File: src/rtl/alu_result_buffer.sv
// Result collector for the ALU execution units: picks one flagged result per
// cycle by fixed priority and queues it in a FWFT FIFO with sticky error tracking.
module alu_result_buffer #(
  parameter int WIDTH = 16,
  parameter int DEPTH = 4
) (
  input  logic                     CLK,
  input  logic                     RST,
  input  logic [WIDTH-1:0]         Arith_OUT,
  input  logic                     Arith_Flag,
  input  logic [WIDTH-1:0]         Logic_OUT,
  input  logic                     Logic_Flag,
  input  logic [WIDTH-1:0]         CMP_OUT,
  input  logic                     CMP_Flag,
  input  logic [WIDTH-1:0]         Shift_OUT,
  input  logic                     Shift_Flag,
  input  logic                     Out_Ready,
  input  logic                     Clr_Err,
  output logic                     Out_Valid,
  output logic [WIDTH-1:0]         Out_Data,
  output logic [1:0]               Out_Src,
  output logic [$clog2(DEPTH):0]   Count,
  output logic                     Full,
  output logic                     Empty,
  output logic                     Conflict_Err,
  output logic                     Overflow_Err,
  output logic [7:0]               Drop_Count
);

  localparam int PW = $clog2(DEPTH);

  typedef enum logic [1:0] {
    SRC_ARITH = 2'b00,
    SRC_LOGIC = 2'b01,
    SRC_CMP   = 2'b10,
    SRC_SHIFT = 2'b11
  } src_e;

  typedef struct packed {
    logic [1:0]       src;
    logic [WIDTH-1:0] data;
  } entry_t;

  entry_t               mem [DEPTH];
  logic [PW-1:0]        wr_ptr;
  logic [PW-1:0]        rd_ptr;
  logic [PW:0]          count_q;

  entry_t               sel_entry;
  logic                 push_req;
  logic                 conflict;
  logic                 pop;
  logic                 do_push;
  logic                 drop;

  // NOTE: every variable gets a default before the priority chain so no latch is inferred.
  always_comb begin
    sel_entry = '0;
    if (Arith_Flag) begin
      sel_entry.src  = SRC_ARITH;
      sel_entry.data = Arith_OUT;
    end else if (Logic_Flag) begin
      sel_entry.src  = SRC_LOGIC;
      sel_entry.data = Logic_OUT;
    end else if (CMP_Flag) begin
      sel_entry.src  = SRC_CMP;
      sel_entry.data = CMP_OUT;
    end else if (Shift_Flag) begin
      sel_entry.src  = SRC_SHIFT;
      sel_entry.data = Shift_OUT;
    end
  end

  assign push_req = Arith_Flag | Logic_Flag | CMP_Flag | Shift_Flag;
  assign conflict = (Arith_Flag & Logic_Flag) | (Arith_Flag & CMP_Flag) |
                    (Arith_Flag & Shift_Flag) | (Logic_Flag & CMP_Flag) |
                    (Logic_Flag & Shift_Flag) | (CMP_Flag & Shift_Flag);

  assign Empty     = (count_q == '0);
  assign Full      = (count_q == (PW+1)'(DEPTH));
  assign Count     = count_q;
  assign Out_Valid = ~Empty;
  assign Out_Data  = mem[rd_ptr].data;
  assign Out_Src   = mem[rd_ptr].src;

  // A full FIFO still accepts a push when the head leaves in the same cycle.
  assign pop     = Out_Valid & Out_Ready;
  assign do_push = push_req & (~Full | pop);
  assign drop    = push_req & Full & ~pop;

  // NOTE: storage is reset too, so Out_Data reads 0 after reset rather than stale data.
  always_ff @(posedge CLK or negedge RST) begin
    if (!RST) begin
      for (int i = 0; i < DEPTH; i++) mem[i] <= '0;
      wr_ptr  <= '0;
      rd_ptr  <= '0;
      count_q <= '0;
    end else begin
      if (do_push) begin
        mem[wr_ptr] <= sel_entry;
        wr_ptr      <= wr_ptr + 1'b1;
      end
      if (pop) rd_ptr <= rd_ptr + 1'b1;
      case ({do_push, pop})
        2'b10:   count_q <= count_q + 1'b1;
        2'b01:   count_q <= count_q - 1'b1;
        default: count_q <= count_q;
      endcase
    end
  end

  // Error events take precedence over a simultaneous clear.
  always_ff @(posedge CLK or negedge RST) begin
    if (!RST) begin
      Conflict_Err <= 1'b0;
      Overflow_Err <= 1'b0;
      Drop_Count   <= '0;
    end else begin
      if (conflict)     Conflict_Err <= 1'b1;
      else if (Clr_Err) Conflict_Err <= 1'b0;

      if (drop)         Overflow_Err <= 1'b1;
      else if (Clr_Err) Overflow_Err <= 1'b0;

      if (drop) begin
        if (Clr_Err)                  Drop_Count <= 8'd1;
        else if (Drop_Count != 8'hFF) Drop_Count <= Drop_Count + 1'b1;
      end else if (Clr_Err) begin
        Drop_Count <= '0;
      end
    end
  end

endmodule

File: config.mk
export PLATFORM = asap7
export DESIGN_NAME = alu_result_buffer
export DESIGN_NICKNAME = d
export VERILOG_FILES = /design/src/rtl/alu_result_buffer.sv
export SDC_FILE = /design/constraint.sdc
export NUM_CORES = 1
export LEC_CHECK = 0
export BUFFER_PORTS_ARGS = -buffer_cell BUFx2_ASAP7_75t_R
export CORE_UTILIZATION = 45
export CORNER = TC
export CTS_CLUSTER_SIZE = 14
export DETAILED_ROUTE_END_ITERATION = 16
export HOLD_SLACK_MARGIN = 8.0
export PLACE_DENSITY = 0.75
export SYNTH_ARGS = -nofsm -noshare
export SYNTH_HDL_FRONTEND = slang
export SYNTH_SLANG_ARGS = --single-unit
File: constraint.sdc
# times in ps, capacitances in fF
create_clock -name CLK -period 313 [get_ports CLK]
set_input_delay 46.95 -clock CLK [delete_from_list [all_inputs] [get_ports CLK]]
set_output_delay 46.95 -clock CLK [all_outputs]
set_load 2 [all_outputs]
==> impl_metrics.toml, run 1 <==
[critical_path]
cp_max_fo = 36
regToRegStartpoint = "Count[0]"
setup.worst_path.start = "rd_ptr[1]"
path_buf_inv = 3
crit_type = "reg -> out"
required_ps = 266
critical_path.top_delay_family = "buffers and inverters"
end_kind = "primary output"
crit_path_start_kind = "flip-flop"
worstPathArrival_ps = 278
max_stage_delay_ps = 63
slowest_stage = "DFFASRHQNx1"
cp_cell_sequence = "BUFx6f, BUFx12f, OA211x2, AO21x1, BUFx3"

[layout]
finish.utilization_pct = 55.62
drive_above_1_share_pct = 35.82
fill_cells = 887
area_growth_pct = 19.82
fin_nets = 873
finalNonFillerCells = 900
n_antenna_cell = 0

[global_routing]
grt_pass1_wl_um = 2984
grt_max_degree = 47
grt_usage_pct = 10.09
overflow = 0
grt_pass1_vias = 6018

[synthesis]
yosys-top-cells-area = "DFFASRHQNx1 (42%), AO21x1 (16%), OA21x2 (11%)"
yosysTopAreaCell = "DFFASRHQNx1"
ys_seq_area_share_pct = 42.39
syn_area_per_cell_um2 = 0.1296
postSynthCellCount = 614
ys_warn_count = 1
yosysUniqueCellTypes = 29
synth_top_area_share_pct = 42.39
ys_ff_latch = 89
synth_area_um2 = 79.59

[floorplanning]
fp-row-count = 48
coreArea_um2 = 171.5
die_area_um2 = 234.1
die_h_um = 15.30
start_util_pct = 46.42
dieWidth_um = 15.30
boundaryPins = 106

[sta]
hold_viol_final = 0
worst_hold_slack_ps = 19.64
drv_slew = 0
fin_skew_ps = 4.996
worst_slack_ps = -12.04
period_needed_ps = 325.0
setup_tns_ps = -106.4
max_freq_ghz = 3.077
finalSetupViolations = 18
finalCritPeriodShare_pct = 103.8
slew-limit-headroom_pct = 64.67
rsz0062_at_grt = "yes"
worstMarginPinSlew_ps = 113.1

[drt]
drt_iter0_drc = 141
route.detailed.drc = 0
detail-route-antenna-nets = 0
viasPerCell = 7.059
wire_per_inst_um = 2.107
vias = 6353
dr.pass1.iters = 4
wl_um = 1896

[clock_network]
clkSlewWorstSetupHoldPaths_ps = 26
cts.sinks = 89
clk_latency_ps = 66
clk_path_buf_depth = 2
clock-root-buffer = "BUFx4"
numCtsBuffers = 9
cts_tree = "built"
htree_levels = 3

[pwr]
p_per_area_nw_per_um2 = 22480
ir_drop_v = 0.005266
power.total_mw = 2.144
leakagePower_nw = 63.87

[job]
cap_violations = 0

[placed_design]
dp_cells = 877
routabilityCongestion = 0.5639
dp_hpwl_um = 1297
portBuffers = 105

[worst_hold_path]
min_path_type = "in -> async"

[run_status]
failed_checks = "negative setup slack"
status = "finished with violations"
-- cell usage after synthesis, drive strengths merged --
cell type	number
AOI211	1
NOR3	1
OR3	6
BUF	44
AND4	4
INV	91
AND2	20
AO31	1
TIEHI	1
AO21	145
DFFASRHQN	89
OR2	4
XOR2	1
OR4	6
OAI21	4
XNOR2	4
MAJ	1
OA21	83
AND3	11
NAND3	1
AOI21	6
OA211	23
AO22	16
NOR2	24
NAND2	27
-- placed cells by master, fill, tap and decap left out, types with 3 or more instances in the layout --
cell,instances
AO21x1,145
AND3x1,11
NOR2x1,24
AND2x2,20
BUFx4,9
NAND2x2,5
OA21x2,83
OR2x2,4
OAI21x1,4
OR3x1,6
BUFx8,3
XNOR2x2,3
BUFx6f,4
AO22x1,16
INVx1,90
BUFx2,92
BUFx3,32
AOI21x1,6
DFFASRHQNx1,89
OA211x2,23
BUFx12f,3
OR4x1,6
TIEHIx1,89
AND4x1,4
NAND2x1,22
-- cell families after synthesis --
| family | after synthesis | share of synthesized area, % |
|---|---|---|
| buffers and inverters | 135 | 9.782 |
| and+or+nand+nor | 104 | 12.02 |
| adders and majority gates | 1 | 0.1649 |
| other | 1 | 0.05496 |
| AOI/OAI and AO/OA | 279 | 34.57 |
| DFF | 89 | 42.39 |
| xor gates and xnor gates | 5 | 1.026 |
-- registers in the layout, summed over array words and instances, names as in the netlist --
register / cells
Count: 3
Drop_Count: 8
wr_ptr: 2
mem: 72
Conflict_Err: 1
Overflow_Err: 1
rd_ptr: 2
-- power by group --
part           internal, mW  switching (mW)  total [mW]
clock                0.0867           0.110       0.197
combinational         0.667           0.626        1.29
sequential            0.563          0.0916       0.655
total                  1.32           0.827        2.14
-- final cells by class --
cell class / count / area [µm²] / area share (%)
repair buffers: 132 / 11.20 / 11.74
well taps: 96 / 2.799 / 2.935
tie cells: 89 / 3.893 / 4.082
clock inverters: 2 / 0.1604 / 0.1682
flip-flops and latches: 89 / 33.74 / 35.38
multi-input cells: 389 / 38.14 / 39.99
clock buffers: 12 / 1.443 / 1.514
inverters: 91 / 3.995 / 4.189
-- worst paths after layout --
check / cells past startpoint / slack (ps) / end
max in group asynchronous: 4 / 195 / mem[14]
worst min register to register: 1 / 58 / mem[71]
worst max-delay path: 5 / -12 / Out_Data[1]
worst max register to register: 5 / 35 / mem[48]
min in group CLK: 4 / 22 / Drop_Count[7]
worst min-delay path: 3 / 20 / Overflow_Err
-- through the flow --
stage	area (µm²)	worst slack, ps
floorplan	83.44	52.35
global placement	91.96	41.63
detailed placement	91.96	36.16
CTS	95.28	-7.965
global route	95.37	-17.34
finish	95.37	-12.04
-- routing by layer --
layer / part of all wire, % / vias up / wire, µm / global-route usage [%]
M7: 0 / - / 0 / 0
M6: 0 / 0 / 0 / 0
M5: 2.6 / 2 / 50 / 2.420
M4: 14 / 59 / 261 / 3.831
M3: 51 / 515 / 963 / 20.75
M2: 33 / 3426 / 620 / 22.26
M1: - / 2351 / - / -
-- worst register-to-register path, stage by stage, from the launching register on --
cell	delay (ps)
DFFASRHQNx1	82
NAND2x1	33
OA211x2	48
BUFx3	45
AO21x1	30
OA21x2	23
-- timing repair --
| action | 4_1_cts | 5_1_grt |
|---|---|---|
| setup buffers | 1 | 0 |
| endpoints found under the setup margin | 18 | 18 |
| hold buffers | 5 | 0 |
| cloned | 3 | 0 |
| endpoints found under the hold margin | 23 | 0 |
| pin swaps | 1 | 0 |
| resized for setup | 33 | 3 |
(Power assumes the default switching activity.)
==> run 2, diff against run 1 <==
--- a/config.mk
+++ b/config.mk
@@ -6,12 +6,14 @@
 export NUM_CORES = 1
 export LEC_CHECK = 0
 export BUFFER_PORTS_ARGS = -buffer_cell BUFx2_ASAP7_75t_R
-export CORE_UTILIZATION = 45
+export CELL_PAD_IN_SITES_DETAIL_PLACEMENT = 1
+export CELL_PAD_IN_SITES_GLOBAL_PLACEMENT = 1
+export CORE_UTILIZATION = 44
 export CORNER = TC
 export CTS_CLUSTER_SIZE = 14
 export DETAILED_ROUTE_END_ITERATION = 16
 export HOLD_SLACK_MARGIN = 8.0
-export PLACE_DENSITY = 0.75
+export PLACE_DENSITY = 0.88
 export SYNTH_ARGS = -nofsm -noshare
 export SYNTH_HDL_FRONTEND = slang
 export SYNTH_SLANG_ARGS = --single-unit
==> run 2 against run 1 <==
The run still ends with negative setup slack unresolved. Sequential share of layout area is 0.28 points lower. Clock power is essentially flat. Hold slack worse by 6.6 ps. Clock skew increased by 1.0 ps. Maximum frequency increased by 0.46%. Routed wire length increased by 13%. Global-route usage increased by 0.80 points. Clock-buffer cell count is 3 lower. Final area grew 0.79%. Cell count grew 0.56%. Combinational power about the same. Via count rose by 1.8%. Critical path type unchanged. Largest power group unchanged.
==> impl_metrics.toml, run 2 (synthesis gave the netlist of run 1 again) <==
[drt]
vias = 6468
drt_iter0_drc = 112
wl_um = 2135
drt-m2-wl_um = 706
route.detailed.drc = 0
route.m4.wl_um = 271
dr.pass1.iters = 4
wl_m3_um = 1102
detail-route-antenna-nets = 0
viasPerCell = 7.147
wire_per_inst_um = 2.359

[sta]
drv_slew = 0
rsz0062_at_grt = "yes"
fin_skew_ps = 5.994
hold_viol_final = 0
worstMarginPinSlew_ps = 133.3
slew-limit-headroom_pct = 58.34
worst_slack_ps = -10.56
setup_tns_ps = -119.9
finalCritPeriodShare_pct = 103.4
max_freq_ghz = 3.091
finalSetupViolations = 18
period_needed_ps = 323.6

[floorplanning]
start_util_pct = 44.92
die_h_um = 15.45
die_area_um2 = 238.7
boundaryPins = 106
fp-row-count = 49
dieWidth_um = 15.45
coreArea_um2 = 177.2

[placed_design]
dp_hpwl_um = 1461
routabilityCongestion = 0.5863
portBuffers = 105
dp_cells = 882
place_area_um2 = 92.22

[clock_network]
cts_tree = "built"
clk_path_buf_depth = 2
clkSlewWorstSetupHoldPaths_ps = 27
clock-root-buffer = "BUFx4"
htree_levels = 3
numCtsBuffers = 9
clk_latency_ps = 67
cts.sinks = 89

[critical_path]
slowest_stage = "DFFASRHQNx1"
required_ps = 266
crit_type = "reg -> out"
critical_path.top_delay_family = "buffers and inverters"
r2r_slack_ps = 13
path_buf_inv = 3
crit_path_start_kind = "flip-flop"
cp_max_fo = 10
setup.worst_path.start = "rd_ptr[1]"
r2r-end = "mem[56]"
max_stage_delay_ps = 62
path_depth = 6
end_kind = "primary output"
regToRegStartpoint = "Count[1]"
worstPathArrival_ps = 277
cp_cell_sequence = "BUFx6f, BUFx16f, NAND2x1, OA211x2, AO21x1, BUFx3"
reg2reg_depth = 5

[worst_hold_path]
min_path_type = "in -> async"

[pwr]
p_per_area_nw_per_um2 = 22560
leakagePower_nw = 64.00
ir_drop_v = 0.004838
power.total_mw = 2.169

[layout]
regMostFlops = "mem"
area_growth_pct = 20.77
largest_register_ffs = 72
finalNonFillerCells = 905
drive_above_1_share_pct = 36.06
n_antenna_cell = 0
fin_nets = 874
final_cell_mix = "AO21x1 (145), INVx1 (90), BUFx2 (90)"
final_common_cell = "AO21x1"
final_area_um2 = 96.13

[global_routing]
overflow = 0
grt_pass1_vias = 6416
grt_usage_pct = 10.88
grt_pass1_wl_um = 3335
grt_max_degree = 42

[run_status]
failed_checks = "negative setup slack"
status = "finished with violations"

[job]
cap_violations = 0
==> run 2: cell types whose count changed in the layout (fill, tap and decap cells not counted), sizes merged <==
cell / previous run / this run
BUF: 144 / 142
INV: 93 / 95
CKINVDC: 0 / 3
==> run 2: timing repair <==
action / CTS / global route
pin swaps: 0 / 1
cloned: 3 / 0
hold buffers: 3 / 0
setup buffers: 1 / 0
resized for setup: 32 / 5
endpoints found under the hold margin: 27 / 0
endpoints found under the setup margin: 18 / 18
==> run 2: worst max path at each step <==
stage / endpoint / slack, ps
global placement: mem[57] / 20
floorplan: mem[52] / 52
global route: Out_Data[14] / -20
finish: Out_Src[1] / -11
detailed placement: mem[68] / 17
CTS: Out_Data[14] / -11
==> run 2: where the power goes <==
part | internal [mW] | leakage [nW] | switching (mW) | total [mW]
sequential | 0.562 | 16.0 | 0.0926 | 0.655
clock | 0.0666 | 1.98 | 0.133 | 0.199
combinational | 0.672 | 46.0 | 0.643 | 1.31
==> run 2: metal layers <==
layer	vias up	track usage [%]	part of all wire (%)
M6	0	0	0
M3	467	23.51	52
M4	63	3.326	13
M7	-	0	0
M2	3584	23.15	33
M5	0	2.796	2.5
M1	2354	-	-
==> run 2: layout make-up <==
| cell class | instances | area [µm²] |
|---|---|---|
| fillers | 1270 | 81.05 |
| multi-input cells | 389 | 38.14 |
| flip-flops and latches | 89 | 33.74 |
| repair buffers | 133 | 11.26 |
| inverters | 91 | 4.010 |
| tie cells | 89 | 3.893 |
| well taps | 98 | 2.858 |
| clock inverters | 7 | 1.312 |
| clock buffers | 9 | 0.9185 |
==> run 2: per-stage QoR <==
stage / utilization, % / setup WS (ps) / hold slack (ps)
floorplan: - / 52.35 / 25.79
finish: 54.25 / -10.56 / 13.05
CTS: 54.19 / -11.42 / 13.17
detailed placement: 52.05 / 16.54 / 58.50
global placement: 52.05 / 19.64 / 57.83
global route: 54.25 / -19.92 / 11.31
==> run 3, diff against run 2 <==
==> config.mk (replaced) <==
export PLATFORM = asap7
export DESIGN_NAME = alu_result_buffer
export DESIGN_NICKNAME = d
export VERILOG_FILES = /design/src/rtl/alu_result_buffer.sv
export SDC_FILE = /design/constraint.sdc
export NUM_CORES = 1
export LEC_CHECK = 0
export BUFFER_PORTS_ARGS = -buffer_cell BUFx2_ASAP7_75t_R
export CELL_PAD_IN_SITES_DETAIL_PLACEMENT = 2
export CELL_PAD_IN_SITES_GLOBAL_PLACEMENT = 2
export CORE_MARGIN = 0.5
export CORE_UTILIZATION = 37
export CORNER = TC
export CTS_CLUSTER_SIZE = 14
export DETAILED_ROUTE_END_ITERATION = 16
export HOLD_SLACK_MARGIN = 8.0
export PLACE_DENSITY = 0.89
export SYNTH_ARGS = -nofsm -noshare
export SYNTH_HDL_FRONTEND = slang
export SYNTH_SLANG_ARGS = --single-unit
==> run 3 against run 2 <==
First-iteration DRC count shrank 8.0%. Die area is 2.8% higher. The run still ends with negative setup slack unresolved. Core utilization fell by 8.0 points. Register-to-register slack gained 7 ps. Hold slack better by 7.1 ps. Power rose by 4.7%. Via count increased by 2.8%. Combinational power increased by 8%. Global-route usage grew 0.71 points.
==> impl_metrics.toml, run 3 (synthesis gave the netlist of run 1 again) <==
[drt]
detail-route-antenna-nets = 0
viasPerCell = 7.184
wl_um = 2311
dr.pass1.iters = 4
vias = 6652
wire_per_inst_um = 2.496
drt_iter0_drc = 103
route.detailed.drc = 0

[layout]
final_common_cell = "AO21x1"
n_antenna_cell = 0
multi_input_area_um2 = 38.02
final_cell_mix = "AO21x1 (145), BUFx2 (92), INVx1 (90)"
fin_nets = 886
fill_cells = 1447
seqCellArea_um2 = 33.74
largest_register_ffs = 72
regMostFlops = "mem"
area_growth_pct = 23.45
drive_above_1_share_pct = 36.67

[sta]
worst_hold_slack_ps = 20.19
finalCritPeriodShare_pct = 106.9
finalSetupViolations = 18
worstMarginPinSlew_ps = 219.0
worst_slack_ps = -21.44
max_freq_ghz = 2.990
fin_skew_ps = 5.226
slew-limit-headroom_pct = 31.56
rsz0062_at_grt = "yes"
drv_slew = 0
period_needed_ps = 334.4
hold_viol_final = 0

[worst_hold_path]
min_path_type = "in -> async"

[floorplanning]
boundaryPins = 106
die_h_um = 15.67
coreArea_um2 = 212.6
fp-row-count = 54
start_util_pct = 37.44
die_area_um2 = 245.4
dieWidth_um = 15.67

[critical_path]
max_stage_delay_ps = 64
path_buf_inv = 4
end_kind = "primary output"
regToRegStartpoint = "Count[1]"
crit_type = "reg -> out"
cp_max_fo = 4
slowest_stage = "DFFASRHQNx1"
r2r-end = "mem[45]"
worstPathArrival_ps = 287
r2r_slack_ps = 19
required_ps = 266
crit_path_start_kind = "flip-flop"
cp_cell_sequence = "BUFx6f, BUFx12f, BUFx8, OA211x2, AO21x1, BUFx3"
reg2reg_depth = 5
critical_path.top_delay_family = "buffers and inverters"
path_depth = 6

[global_routing]
grt_pass1_wl_um = 3539
grt_usage_pct = 11.59
grt_pass1_vias = 6485
overflow = 0
grt_max_degree = 90

[clock_network]
numCtsBuffers = 9
cts.sinks = 89
htree_levels = 3
cts_tree = "built"
clock-root-buffer = "BUFx4"
clk_path_buf_depth = 2
clkSlewWorstSetupHoldPaths_ps = 31
clk_latency_ps = 67

[placed_design]
dp_hpwl_um = 1514
portBuffers = 105
routabilityCongestion = 0.5488

[pwr]
p_per_area_nw_per_um2 = 23120
power.total_mw = 2.271
ir_drop_v = 0.005472
leakagePower_nw = 67.44

[run_status]
failed_checks = "negative setup slack"
status = "finished with violations"

[job]
cap_violations = 0
-- run 3: tightest hold or removal path: cells and delay by family --
family / cells / cell delay (ps)
buf+inv: 4 / 82
-- run 3: area by class of cell --
class,count,share of cell area [%]
Inverter,91,4.066
Tie cell,89,3.962
Clock buffer,11,1.321
Clock inverter,4,0.6381
Sequential cell,89,34.34
Multi-Input combinational cell,389,38.70
Tap cell,108,3.205
Timing Repair Buffer,145,13.77
-- run 3: worst max-delay path by stage --
stage                     startpoint     endpoint  slack [ps]
after floorplan             CMP_Flag      mem[52]          52
after global placement      CMP_Flag      mem[51]          39
after detailed placement    Count[1]      mem[45]          32
after CTS                  rd_ptr[1]  Out_Data[1]         -19
after global routing       rd_ptr[1]  Out_Data[5]         -32
final                      rd_ptr[1]  Out_Data[6]         -21
-- run 3: layer usage --
metal | global-route usage, % | wire length (µm)
M2 | 25.30 | 805
M3 | 25.62 | 1230
M4 | 2.529 | 227
M5 | 2.590 | 47
M6 | 0 | 0
M7 | 0 | 0
-- run 3: timing repair --
| item | 4_1_cts | 5_1_grt |
|---|---|---|
| hold endpoints to repair | 4 | 2 |
| setup buffers | 3 | 0 |
| endpoints found under the setup margin | 18 | 18 |
| cloned | 7 | 1 |
| hold buffers | 3 | 1 |
| resized for setup | 25 | 0 |
-- run 3: through the flow --
step,setup WS [ps],instances,utilization (%),TNS [ps],instance area [µm²]
after detailed placement,31.95,896,43.79,0,93.09
final,-21.44,926,46.22,-348.1,98.25
after global routing,-32.45,926,46.22,-551.0,98.25
after CTS,-19.31,924,46.10,-319.3,98.01
after global placement,39.12,896,43.79,0,93.09
after floorplan,52.35,702,-,0,83.44
-- run 3: where the power goes --
group	total, mW	switching (mW)	internal [mW]
Sequential	0.655	0.0925	0.563
Combinational	1.41	0.668	0.740
Clock	0.208	0.124	0.0842
